<file path="config.mk">
export PLATFORM = asap7
export DESIGN_NAME = if_branch_ctrl_flat
export DESIGN_NICKNAME = d
export VERILOG_FILES = /design/src/rtl/if_branch_ctrl_if.sv /design/src/rtl/if_branch_ctrl.sv /design/src/flat_wrapper.sv
export SDC_FILE = /design/constraint.sdc
export NUM_CORES = 1
export LEC_CHECK = 0
export BUFFER_PORTS_ARGS = -buffer_cell BUFx2_ASAP7_75t_R
export CELL_PAD_IN_SITES_DETAIL_PLACEMENT = 1
export CELL_PAD_IN_SITES_GLOBAL_PLACEMENT = 1
export CORE_MARGIN = 1.2
export CORE_UTILIZATION = 46
export CORNER = TC
export DETAILED_ROUTE_END_ITERATION = 7
export GPL_TIMING_DRIVEN = 0
export HOLD_SLACK_MARGIN = 3.0
export PLACE_DENSITY_LB_ADDON = 0.1
export SYNTH_ARGS = -nofsm -noshare
export SYNTH_HDL_FRONTEND = slang
export SYNTH_SLANG_ARGS = --single-unit
</file>
<file path="constraint.sdc">
# times in ps, capacitances in fF
create_clock -name clk -period 580 [get_ports clk]
set_input_delay 116 -clock clk [delete_from_list [all_inputs] [get_ports clk]]
set_output_delay 116 -clock clk [all_outputs]
set_load 5 [all_outputs]
</file>
<file path="src/rtl/if_branch_ctrl_if.sv">
// rtl/if_branch_ctrl_if.sv - fetch prediction and ID branch-resolution signal bundle
interface if_branch_ctrl_if;
    logic [31:0] fetch_pc;
    logic        pred_taken;
    logic        br_valid;
    logic [31:0] br_pc;
    logic [31:0] br_target;
    logic [3:0]  br_op;
    logic        br_unsigned;
    logic        br_pred;
    logic [31:0] rs_a;
    logic [31:0] rs_b;
    logic        a_pending;
    logic        b_pending;
    logic        stall;
    logic        flush;
    logic        redirect_valid;
    logic [31:0] redirect_pc;
    logic        resolved_taken;

    modport master (
        output fetch_pc, br_valid, br_pc, br_target, br_op, br_unsigned, br_pred,
               rs_a, rs_b, a_pending, b_pending,
        input  pred_taken, stall, flush, redirect_valid, redirect_pc, resolved_taken
    );

    modport slave (
        input  fetch_pc, br_valid, br_pc, br_target, br_op, br_unsigned, br_pred,
               rs_a, rs_b, a_pending, b_pending,
        output pred_taken, stall, flush, redirect_valid, redirect_pc, resolved_taken
    );
endinterface

</file>
<file path="src/rtl/if_branch_ctrl.sv">
// rtl/if_branch_ctrl.sv - branch resolution FSM, 2-bit BHT and branch statistics
module if_branch_ctrl #(
    parameter int IDX_W = 6,
    parameter int CNT_W = 16
) (
    input  logic             clk,
    input  logic             rst_n,
    if_branch_ctrl_if.slave  bus,
    output logic [CNT_W-1:0] branch_cnt,
    output logic [CNT_W-1:0] mispred_cnt
);
    localparam int ENTRIES = 1 << IDX_W;

    typedef enum logic [1:0] {
        S_IDLE  = 2'd0,
        S_WAIT  = 2'd1,
        S_REDIR = 2'd2
    } state_t;

    state_t           state;
    state_t           state_nxt;
    logic [1:0]       bht [ENTRIES];
    logic [IDX_W-1:0] rd_idx;
    logic [IDX_W-1:0] upd_idx;
    logic             cond_br;
    logic             pending;
    logic             lt;
    logic             taken;
    logic             mispredict;
    logic             stall_c;
    logic             resolve;
    logic             unused_fetch_bits;

    assign rd_idx            = bus.fetch_pc[IDX_W+1:2];
    assign upd_idx           = bus.br_pc[IDX_W+1:2];
    assign unused_fetch_bits = ^{bus.fetch_pc[31:IDX_W+2], bus.fetch_pc[1:0]};

    // Read is straight from the table registers, so a same-cycle update is not visible yet.
    assign bus.pred_taken = bht[rd_idx][1];

    assign cond_br = bus.br_valid & ~bus.br_op[3];
    assign pending = bus.a_pending | bus.b_pending;

    always_comb begin
        lt = bus.br_unsigned ? (bus.rs_a < bus.rs_b)
                             : ($signed(bus.rs_a) < $signed(bus.rs_b));
        case (bus.br_op[2:1])
            2'b00:   taken = (bus.rs_a == bus.rs_b);
            2'b01:   taken = (bus.rs_a != bus.rs_b);
            2'b10:   taken = lt;
            default: taken = ~lt;
        endcase
    end

    assign mispredict = taken ^ bus.br_pred;

    always_ff @(posedge clk or negedge rst_n) begin
        if (!rst_n) begin
            state <= S_IDLE;
        end else begin
            state <= state_nxt;
        end
    end

    always_comb begin
        state_nxt = state;
        case (state)
            S_IDLE, S_WAIT: begin
                if (cond_br && pending) begin
                    state_nxt = S_WAIT;
                end else if (cond_br && mispredict) begin
                    state_nxt = S_REDIR;
                end else begin
                    state_nxt = S_IDLE;
                end
            end
            default: state_nxt = S_IDLE;
        endcase
    end

    // The branch in ID during REDIR is being flushed, so it neither stalls nor resolves.
    always_comb begin
        stall_c = 1'b0;
        resolve = 1'b0;
        case (state)
            S_IDLE, S_WAIT: begin
                stall_c = cond_br & pending;
                resolve = cond_br & ~pending;
            end
            default: begin
                stall_c = 1'b0;
                resolve = 1'b0;
            end
        endcase
    end

    assign bus.stall = stall_c & rst_n;

    always_ff @(posedge clk or negedge rst_n) begin
        if (!rst_n) begin
            for (int i = 0; i < ENTRIES; i++) begin
                bht[i] <= 2'b01;
            end
        end else if (resolve) begin
            if (taken && bht[upd_idx] != 2'b11) begin
                bht[upd_idx] <= bht[upd_idx] + 2'd1;
            end else if (!taken && bht[upd_idx] != 2'b00) begin
                bht[upd_idx] <= bht[upd_idx] - 2'd1;
            end
        end
    end

    always_ff @(posedge clk or negedge rst_n) begin
        if (!rst_n) begin
            bus.flush          <= 1'b0;
            bus.redirect_valid <= 1'b0;
            bus.redirect_pc    <= 32'd0;
            bus.resolved_taken <= 1'b0;
            branch_cnt         <= '0;
            mispred_cnt        <= '0;
        end else begin
            bus.flush          <= resolve & mispredict;
            bus.redirect_valid <= resolve & mispredict;
            if (resolve) begin
                bus.resolved_taken <= taken;
                if (branch_cnt != {CNT_W{1'b1}}) begin
                    branch_cnt <= branch_cnt + {{(CNT_W-1){1'b0}}, 1'b1};
                end
                if (mispredict) begin
                    bus.redirect_pc <= taken ? bus.br_target : bus.br_pc + 32'd4;
                    if (mispred_cnt != {CNT_W{1'b1}}) begin
                        mispred_cnt <= mispred_cnt + {{(CNT_W-1){1'b0}}, 1'b1};
                    end
                end
            end
        end
    end
endmodule

</file>
<file path="src/flat_wrapper.sv">
// flat-port wrapper written by rule: the top's interface ports become plain ports
module if_branch_ctrl_flat 
#(
    parameter int IDX_W = 6,
    parameter int CNT_W = 16
)
  (clk, rst_n, branch_cnt, mispred_cnt, bus_fetch_pc, bus_br_valid, bus_br_pc, bus_br_target, bus_br_op, bus_br_unsigned, bus_br_pred, bus_rs_a, bus_rs_b, bus_a_pending, bus_b_pending, bus_pred_taken, bus_stall, bus_flush, bus_redirect_valid, bus_redirect_pc, bus_resolved_taken);
  if_branch_ctrl_if bus_i ();
  input  logic clk;
  input  logic rst_n;
  output logic [CNT_W-1:0] branch_cnt;
  output logic [CNT_W-1:0] mispred_cnt;
  input wire logic [$bits(bus_i.fetch_pc)-1:0] bus_fetch_pc;
  input wire logic [$bits(bus_i.br_valid)-1:0] bus_br_valid;
  input wire logic [$bits(bus_i.br_pc)-1:0] bus_br_pc;
  input wire logic [$bits(bus_i.br_target)-1:0] bus_br_target;
  input wire logic [$bits(bus_i.br_op)-1:0] bus_br_op;
  input wire logic [$bits(bus_i.br_unsigned)-1:0] bus_br_unsigned;
  input wire logic [$bits(bus_i.br_pred)-1:0] bus_br_pred;
  input wire logic [$bits(bus_i.rs_a)-1:0] bus_rs_a;
  input wire logic [$bits(bus_i.rs_b)-1:0] bus_rs_b;
  input wire logic [$bits(bus_i.a_pending)-1:0] bus_a_pending;
  input wire logic [$bits(bus_i.b_pending)-1:0] bus_b_pending;
  output wire logic [$bits(bus_i.pred_taken)-1:0] bus_pred_taken;
  output wire logic [$bits(bus_i.stall)-1:0] bus_stall;
  output wire logic [$bits(bus_i.flush)-1:0] bus_flush;
  output wire logic [$bits(bus_i.redirect_valid)-1:0] bus_redirect_valid;
  output wire logic [$bits(bus_i.redirect_pc)-1:0] bus_redirect_pc;
  output wire logic [$bits(bus_i.resolved_taken)-1:0] bus_resolved_taken;
  assign bus_i.fetch_pc = bus_fetch_pc;
  assign bus_i.br_valid = bus_br_valid;
  assign bus_i.br_pc = bus_br_pc;
  assign bus_i.br_target = bus_br_target;
  assign bus_i.br_op = bus_br_op;
  assign bus_i.br_unsigned = bus_br_unsigned;
  assign bus_i.br_pred = bus_br_pred;
  assign bus_i.rs_a = bus_rs_a;
  assign bus_i.rs_b = bus_rs_b;
  assign bus_i.a_pending = bus_a_pending;
  assign bus_i.b_pending = bus_b_pending;
  assign bus_pred_taken = bus_i.pred_taken;
  assign bus_stall = bus_i.stall;
  assign bus_flush = bus_i.flush;
  assign bus_redirect_valid = bus_i.redirect_valid;
  assign bus_redirect_pc = bus_i.redirect_pc;
  assign bus_resolved_taken = bus_i.resolved_taken;
  if_branch_ctrl #(.IDX_W(IDX_W), .CNT_W(CNT_W)) u_core (.clk(clk), .rst_n(rst_n), .bus(bus_i), .branch_cnt(branch_cnt), .mispred_cnt(mispred_cnt));
endmodule
</file>
==> results_tabular.tex, run 1 <==
\begin{tabular}{lr}
\hline
Metric & Value \\
\hline
\multicolumn{2}{l}{\textbf{Synth}} \\
\quad Number of synthesis warnings & 1 \\
\quad Area contributors post-synth & DFFASRHQNx1, AO21x1, OA21x2 \\
\quad Post-synthesis area per instance & $\sim$0.13 um2 \\
\quad Number of distinct standard cells referenced by the synthesized netlist & 45 \\
\quad Number of synthesized register bits & 194 \\
\quad Count of mapped cells out of synthesis & between 1500 and 2000 \\
\quad Commonest register cell after synthesis & DFFASRHQNx1 \\
\quad Most common cell in the synthesized netlist & INVx1 \\
\quad Part of the Yosys area used for sequential elements & a little over a third \\
\quad Top cell types by occurrence after synthesis & INVx1, DFFASRHQNx1, AO21x1 \\
\quad Cell accounting for the most synthesized area & DFFASRHQNx1 \\
\quad Area share of the leading cell type in the synthesized netlist & $\sim$36\% \\
\quad Combined area of all synthesized cells & just over 200 um2 \\
\quad Share of synthesized flip-flops with an asynchronous set or reset & 100\% \\
\multicolumn{2}{l}{\textbf{Final layout}} \\
\quad Antenna diode instance count & 0 \\
\quad Fraction of layout cells with a size suffix above 1 & 34.3\% \\
\quad Post-synthesis to final-layout area growth & 17.1\% \\
\quad Number of nets in the layout & around 2200 \\
\quad Final-layout fill cell count & 3248 \\
\multicolumn{2}{l}{\textbf{Critical path}} \\
\quad CP Max Fanout & 10 \\
\quad FF-to-FF End & u\_core.bht[50] \\
\quad Required time of the critical path & 662 ps \\
\quad R2r setup slk & between 60 and 70 ps \\
\quad Kind of critical path & primary input to flop \\
\quad Launching element type of the critical path & primary input \\
\quad Signal arrival time at the worst endpoint & approximately 670 ps \\
\quad Count of cells along the worst register-to-register path & 11 \\
\quad Reg2Reg Launch Point & u\_core.bht[11] \\
\quad Critical Path Sink Type & flop \\
\multicolumn{2}{l}{\textbf{Pwr}} \\
\quad Power share of the sequential group & between 30\% and 40\% \\
\quad Clock power frac & approximately 28\% \\
\quad Peak ir drop on the vdd network & roughly 3.1 mV \\
\quad Switching power summed over all nets & 0.000472 W \\
\quad Share of power burned in combinational logic & a little under two fifths \\
\quad Standby leakage power & around 190 nW \\
\quad Total internal power & 0.000674 W \\
\quad Power per standard cell area & approximately 4700 nW/um2 \\
\quad Switching power as a share of total power & around 41\% \\
\multicolumn{2}{l}{\textbf{Floorplanning}} \\
\quad Top-level port count & between 200 and 250 \\
\quad Area of the die & 556 um2 \\
\quad Row count & 77 \\
\quad Area of the core region & about 440 um2 \\
\quad Die H & 23.6 um \\
\quad Die width & roughly 24 um \\
\quad Starting utilization of the core area & 47.0\% \\
\multicolumn{2}{l}{\textbf{Global route}} \\
\quad First-pass GRT wire length & just under 10000 um \\
\quad GRT overflow & 0 \\
\quad Global routing usage summed across all routing layers & around 14\% \\
\quad Largest net degree at the start of global routing & 73 \\
\quad Vias in the first global route & between 15000 and 20000 \\
\multicolumn{2}{l}{\textbf{CTS}} \\
\quad Clock tree sinks & between 150 and 200 \\
\quad Number of levels the H-tree was split into & 4 \\
\quad \# Post-CTS Setup Buffers & 0 \\
\quad Clock Path Buffers & 2 \\
\quad Number of gates given a new drive strength after cts & 0 \\
\quad TritonCTS clock tree & built \\
\quad Number of CTS-inserted buffers & 17 \\
\quad Root buffer cell & BUFx4 \\
\quad Insertion delay of the later-clocked pin in the worst-skew pair & just under 100 ps \\
\quad Clock slew at reported path FFs & between 15 and 20 ps \\
\multicolumn{2}{l}{\textbf{Timing}} \\
\quad Highest attainable clock frequency & between 1.5 and 2 GHz \\
\quad Minimum period implied by the final worst setup slack & 586 ps \\
\quad Setup ws final & -5.61 ps \\
\quad Relative max-transition margin & a little under half \\
\quad Final Max Tran Viols & 0 \\
\quad Unrepaired setup endpoints after global routing & false \\
\quad Worst hold slack & approximately 27 ps \\
\quad Max Clock Skew & around 8.3 ps \\
\quad Count of final setup violators & 24 \\
\quad Measured slew at the worst slew-check pin & between 150 and 200 ps \\
\quad Period utilisation layout & 101\% \\
\quad Number of endpoints with negative hold slack in the final report & 0 \\
\multicolumn{2}{l}{\textbf{Detailed routing}} \\
\quad Detail-routed net length per standard cell & 3.08 um \\
\quad Vias after detailed routing & 18000 \\
\quad Aggregate routed wire length & 6710 um \\
\quad DRC violations left & 0 \\
\quad M4 Routed Length & about 900 um \\
\quad 1st-iter DRT viols & just under 500 \\
\quad Post-DRT Antenna Nets & 0 \\
\quad M2 routed wirelength after detailed routing & around 2300 um \\
\quad Routed wl M3 & approximately 3200 um \\
\quad DRT Pass-1 Iters & 7 \\
\quad Per-cell via count in the routed design & $\sim$8.3 \\
\multicolumn{2}{l}{\textbf{Worst hold path}} \\
\quad Hold Path Class & primary input to asynchronous set/reset pin \\
\multicolumn{2}{l}{\textbf{Job}} \\
\quad Max cap viols & 0 \\
\multicolumn{2}{l}{\textbf{Place}} \\
\quad Weighted congestion reported at the end of routability-driven placement & 0.636 \\
\quad HPWL after detailed placement & approximately 5000 um \\
\quad Number of buffers added on ports & 207 \\
\quad Pre-CTS WS & -65.6 ps \\
\multicolumn{2}{l}{\textbf{Status}} \\
\quad Result of the run & finished with violations \\
\quad Violations in the final reports & negative setup slack \\
\hline
\end{tabular}
-- area by class of cell --
type                       count  area [um2]  share of cell area, %
multi-input combinational   1076         115                   47.4
sequential                   194        73.5                   30.4
timing repair buffer         211        16.5                   6.84
buffer                       117        9.36                   3.87
inverter                     203        8.91                   3.68
tie                          194        8.49                   3.51
tap                          154        4.49                   1.86
clock buffer                  18        3.57                   1.48
clock inverter                14        2.32                  0.959
-- repair_timing --
item,in CTS,in global routing
hold buffers,0,1
endpoints found under the setup margin,0,0
endpoints found under the hold margin,0,5
-- logic make-up (layout without fill, tap and decap cells) --
kind of cell / count (synthesis) / after routing / share of synthesized area, %
flip-flops: 194 / 194 / 35.6
AND/OR/NAND/NOR: 486 / 486 / 22.3
adder cells (fa/ha/maj): 4 / 4 / 0.254
other: 1 / 194 / 0.0212
AO/OA/AOI/OAI: 515 / 515 / 27.4
buffers and inverters: 320 / 563 / 8.85
XOR/XNOR: 71 / 71 / 5.53
-- flip-flops by register name, summed over array words and instances, names as in the netlist --
name	count
u_core.mispred_cnt	16
u_core.bus.resolved_taken	1
u_core.bht	128
u_core.bus.flush	1
u_core.branch_cnt	16
u_core.bus.redirect_pc	32
-- layout by cell type, fill, tap and decap left out, types with 10 or more instances in the layout --
cell type / n
BUFx2: 305
INVx1: 201
DFFASRHQNx1: 194
TIEHIx1: 194
AO21x1: 151
OA21x2: 118
AND3x1: 117
OR3x1: 83
NAND2x1: 79
OAI21x1: 69
XNOR2x2: 67
OA211x2: 62
AOI21x1: 56
NOR2x1: 44
AND2x2: 43
OR5x1: 35
AND4x1: 28
OR4x1: 23
BUFx10: 17
OR2x2: 13
AO22x1: 11
AO221x1: 11
BUFx6f: 10
-- power groups by stage --
stage	combinational [W]	sequential, W	clock [W]
floorplan	0.000311	0.000399	0
global placement	0.000427	0.000404	0
detailed placement	0.000433	0.000403	0
CTS	0.000434	0.000395	0.000316
global route	0.000453	0.000397	0.000329
finish	0.000437	0.000395	0.000315
-- stage by stage --
stage | total power, W | cell area, um2 | instances | utilization, % | setup TNS (ps)
floorplan | 0.000709 | 215 | 1784 | - | 0
global placement | 0.000832 | 234 | 2145 | 53.4 | -13216
detailed placement | 0.000837 | 236 | 2148 | 53.7 | -6485
CTS | 0.00115 | 242 | 2180 | 55.1 | 0
global route | 0.00118 | 242 | 2181 | 55.1 | 0
finish | 0.00115 | 242 | 2181 | 55.1 | -61.8
-- routing by layer --
| metal | share of wire, % | global-route usage, % | up-vias |
|---|---|---|---|
| M7 | 0.060 | 0.0803 | - |
| M4 | 13 | 5.17 | 228 |
| M3 | 48 | 29.1 | 1510 |
| M6 | 0.015 | 0 | 4 |
| M5 | 4.1 | 3.95 | 5 |
| M2 | 34 | 31.9 | 10000 |
| M1 | - | - | 6227 |
-- worst max path at each step --
stage | from | to | slack, ps | cells after the start
after global placement | rst_n | bus_stall | -250 | 4
after CTS | bus_br_pc[3] | u_core.bht[58] | 28 | 15
after global routing | bus_br_pc[3] | u_core.bht[58] | 10 | 15
after detailed placement | bus_br_pc[3] | u_core.bht[58] | -66 | 15
after floorplan | bus_br_pc[4] | u_core.bus.redirect_pc[31] | 31 | 12
final | bus_br_pc[3] | u_core.bht[50] | -6 | 15
-- worst max-delay path, cell delays in order --
cell     delay [ps]
BUFx2            23
BUFx3            36
NOR2x1           41
NAND2x1          75
NOR2x1           25
OR5x1            53
AOI21x1          16
OR4x1            19
BUFx2            39
NOR2x1           26
AOI22x1          51
BUFx3            45
BUFx2            41
AND3x1           34
AOI21x1          11
Power figures use the tool's default switching activity.
==> inputs of run 2 (changes only) <==
--- a/config.mk
+++ b/config.mk
@@ -14,7 +14,7 @@
 export DETAILED_ROUTE_END_ITERATION = 7
 export GPL_TIMING_DRIVEN = 0
 export HOLD_SLACK_MARGIN = 3.0
-export PLACE_DENSITY_LB_ADDON = 0.1
+export PLACE_DENSITY = 0.89
 export SYNTH_ARGS = -nofsm -noshare
 export SYNTH_HDL_FRONTEND = slang
 export SYNTH_SLANG_ARGS = --single-unit
==> results_tabular.tex, run 2 (synthesized netlist as in run 1, its figures left out) <==
\begin{tabular}{lr}
\hline
Metric & Value \\
\hline
\multicolumn{2}{l}{\textbf{Final layout}} \\
\quad Fraction of layout cells with a size suffix above 1 & 34.3\% (about the same) \\
\quad Antenna diode instance count & 0 (unchanged) \\
\quad Share of the core filled with cells & 55.1\% (about the same) \\
\quad Register bank with the most flops & u\_core.bht \\
\quad Commonest non-fill, non-tap cells in the layout & BUFx2, INVx1, DFFASRHQNx1, TIEHIx1, AO21x1 \\
\quad Post-synthesis to final-layout area growth & 17.2\% (about the same) \\
\quad Registers with the most flip-flops & u\_core.bht (128), u\_core.bus.redirect\_pc (32) \\
\quad Flip-flop count of the largest register after layout & 128 (unchanged) \\
\quad Leading cell type in the layout, fill and taps excluded & BUFx2 \\
\quad Number of nets in the layout & 2184 (-0.046\%) \\
\multicolumn{2}{l}{\textbf{CTS}} \\
\quad Root buffer cell & BUFx4 \\
\quad Clock slew at reported path FFs & 18 ps (about the same) \\
\quad Number of buffers added to fix hold violations after cts & 0 (unchanged) \\
\quad Number of CTS-inserted buffers & 17 (unchanged) \\
\quad Number of levels the H-tree was split into & 4 (unchanged) \\
\quad TritonCTS clock tree & built \\
\quad Insertion delay of the later-clocked pin in the worst-skew pair & 96 ps (about the same) \\
\quad Number of gates given a new drive strength after cts & 0 (unchanged) \\
\quad Clock Path Buffers & 2 (unchanged) \\
\quad \# Post-CTS Setup Buffers & 0 (unchanged) \\
\quad Clock tree sinks & 194 (unchanged) \\
\multicolumn{2}{l}{\textbf{Detailed routing}} \\
\quad DRC violations left & 0 (unchanged) \\
\quad Vias after detailed routing & 18100 (+0.62\%) \\
\quad DRT Pass-1 Iters & 4 (-3) \\
\quad Aggregate routed wire length & 6680 um (-0.40\%) \\
\quad Detail-routed net length per standard cell & 3.07 um (-0.36\%) \\
\quad Post-DRT Antenna Nets & 0 (unchanged) \\
\quad 1st-iter DRT viols & 430 (-12\%) \\
\quad Per-cell via count in the routed design & 8.31 (+0.66\%) \\
\multicolumn{2}{l}{\textbf{Timing}} \\
\quad Measured slew at the worst slew-check pin & 161 ps (-6.02 ps) \\
\quad Highest attainable clock frequency & 1.75 GHz (+2.7\%) \\
\quad Number of endpoints with negative hold slack in the final report & 0 (unchanged) \\
\quad Count of final setup violators & 0 (-100\%) \\
\quad Setup ws final & 9.95 ps (+15.6 ps) \\
\quad Relative max-transition margin & 49.6\% (+1.9 points) \\
\quad Period utilisation layout & 98.3\% (-2.7 points) \\
\quad Unrepaired setup endpoints after global routing & false \\
\quad Max Clock Skew & 7.48 ps (-0.828 ps) \\
\quad Final Max Tran Viols & 0 (unchanged) \\
\quad Minimum period implied by the final worst setup slack & 570 ps (-15.6 ps) \\
\multicolumn{2}{l}{\textbf{Global route}} \\
\quad Vias in the first global route & 16900 (+1.6\%) \\
\quad Largest net degree at the start of global routing & 71 (-2.7\%) \\
\quad GRT overflow & 0 (unchanged) \\
\quad First-pass GRT wire length & 9760 um (-0.25\%) \\
\quad Global routing usage summed across all routing layers & 14.2\% (-0.19 points) \\
\multicolumn{2}{l}{\textbf{Critical path}} \\
\quad CP Max Fanout & 10 (unchanged) \\
\quad Kind of critical path & primary input to flop \\
\quad R2r setup slk & 75 ps (+7 ps) \\
\quad Count of cells along the worst register-to-register path & 11 (unchanged) \\
\quad Launching element type of the critical path & primary input \\
\quad Launch point of the critical path & bus\_br\_pc[3] \\
\quad Signal arrival time at the worst endpoint & 653 ps (-15 ps) \\
\quad Required time of the critical path & 663 ps (about the same) \\
\quad Critical Path Sink Type & flop \\
\quad Reg2Reg Launch Point & u\_core.bht[11] \\
\multicolumn{2}{l}{\textbf{Floorplanning}} \\
\quad Starting utilization of the core area & 47.0\% (unchanged) \\
\quad Row count & 77 (unchanged) \\
\quad Top-level port count & 240 (unchanged) \\
\quad Die H & 23.6 um (unchanged) \\
\quad Area of the core region & 439 um2 (unchanged) \\
\quad Area of the die & 556 um2 (unchanged) \\
\quad Die width & 23.6 um (unchanged) \\
\multicolumn{2}{l}{\textbf{Job}} \\
\quad Max cap viols & 0 (unchanged) \\
\multicolumn{2}{l}{\textbf{Pwr}} \\
\quad Peak ir drop on the vdd network & 3.93 mV (+26\%) \\
\quad Standby leakage power & 189 nW (about the same) \\
\quad Power per standard cell area & 4730 nW/um2 (-0.17\%) \\
\multicolumn{2}{l}{\textbf{Worst hold path}} \\
\quad Hold Path Class & primary input to asynchronous set/reset pin \\
\multicolumn{2}{l}{\textbf{Place}} \\
\quad Pre-CTS WS & -59.0 ps (+6.57 ps) \\
\quad Weighted congestion reported at the end of routability-driven placement & 0.640 (+0.58\%) \\
\quad HPWL after detailed placement & 5020 um (about the same) \\
\quad Number of buffers added on ports & 207 (unchanged) \\
\multicolumn{2}{l}{\textbf{Status}} \\
\quad Result of the run & finished clean \\
\hline
\end{tabular}
-- run 2: cell types whose count changed in the layout (fill, tap and decap cells not counted) --
cell          change
INVx4             +1
CKINVDCx5p33      +3
INVx6             -2
INVx8             +1
INVx3             -2
CKINVDCx6p67      -2
-- run 2: worst max-delay path: stages --
cell	delay (ps)
BUFx2	23
BUFx3	35
NOR2x1	39
NAND2x1	71
NOR2x1	24
OR5x1	52
AOI21x1	18
OR4x1	19
BUFx2	39
NOR2x1	25
AOI22x1	43
BUFx3	43
BUFx2	41
AND3x1	35
AOI21x1	12
-- run 2: cell type report --
class                   count  area [um2]
repair buffers            210        16.5
multi-input cells        1076         115
flip-flops and latches    194        73.5
inverters                 203        8.91
plain buffers             117        9.36
clock buffers              19        3.65
fillers                  3212         197
clock inverters            13        2.43
tie cells                 194        8.49
well taps                 154        4.49
-- run 2: through the flow --
step	std cells	power (W)	area, um2	hold slack [ps]	TNS, ps
5_1_grt	2180	0.00118	242	26.1	0
2_1_floorplan	1784	0.000709	215	55.1	0
3_3_place_gp	2145	0.000829	234	57.4	-11715
4_1_cts	2180	0.00114	242	28.3	0
6_report	2180	0.00115	242	32.0	0
3_5_place_dp	2148	0.000837	236	57.8	-6190
-- run 2: per-layer routing --
layer	GRT usage [%]	routed length [um]	share of wire [%]	vias to the layer above
M7	0	0	0	-
M6	0	11	0.16	0
M5	5.20	358	5.4	17
M4	6.66	1120	17	308
M3	27.9	3160	47	1710
M2	30.0	2040	30	9848
M1	-	-	-	6223
-- run 2: worst paths after layout --
path / to
max: u_core.bht[56]
min: u_core.bht[39]
max reg2reg: u_core.bht[56]
min reg2reg: u_core.bus.redirect_pc[0]
max in group asynchronous: u_core.bht[86]
min in group clk: u_core.bus.redirect_pc[20]
-- run 2: where the power goes --
part | switching, W | internal [W]
sequential | 0.0000297 | 0.000365
clock | 0.000168 | 0.000144
combinational | 0.000272 | 0.000166
total | 0.000470 | 0.000675
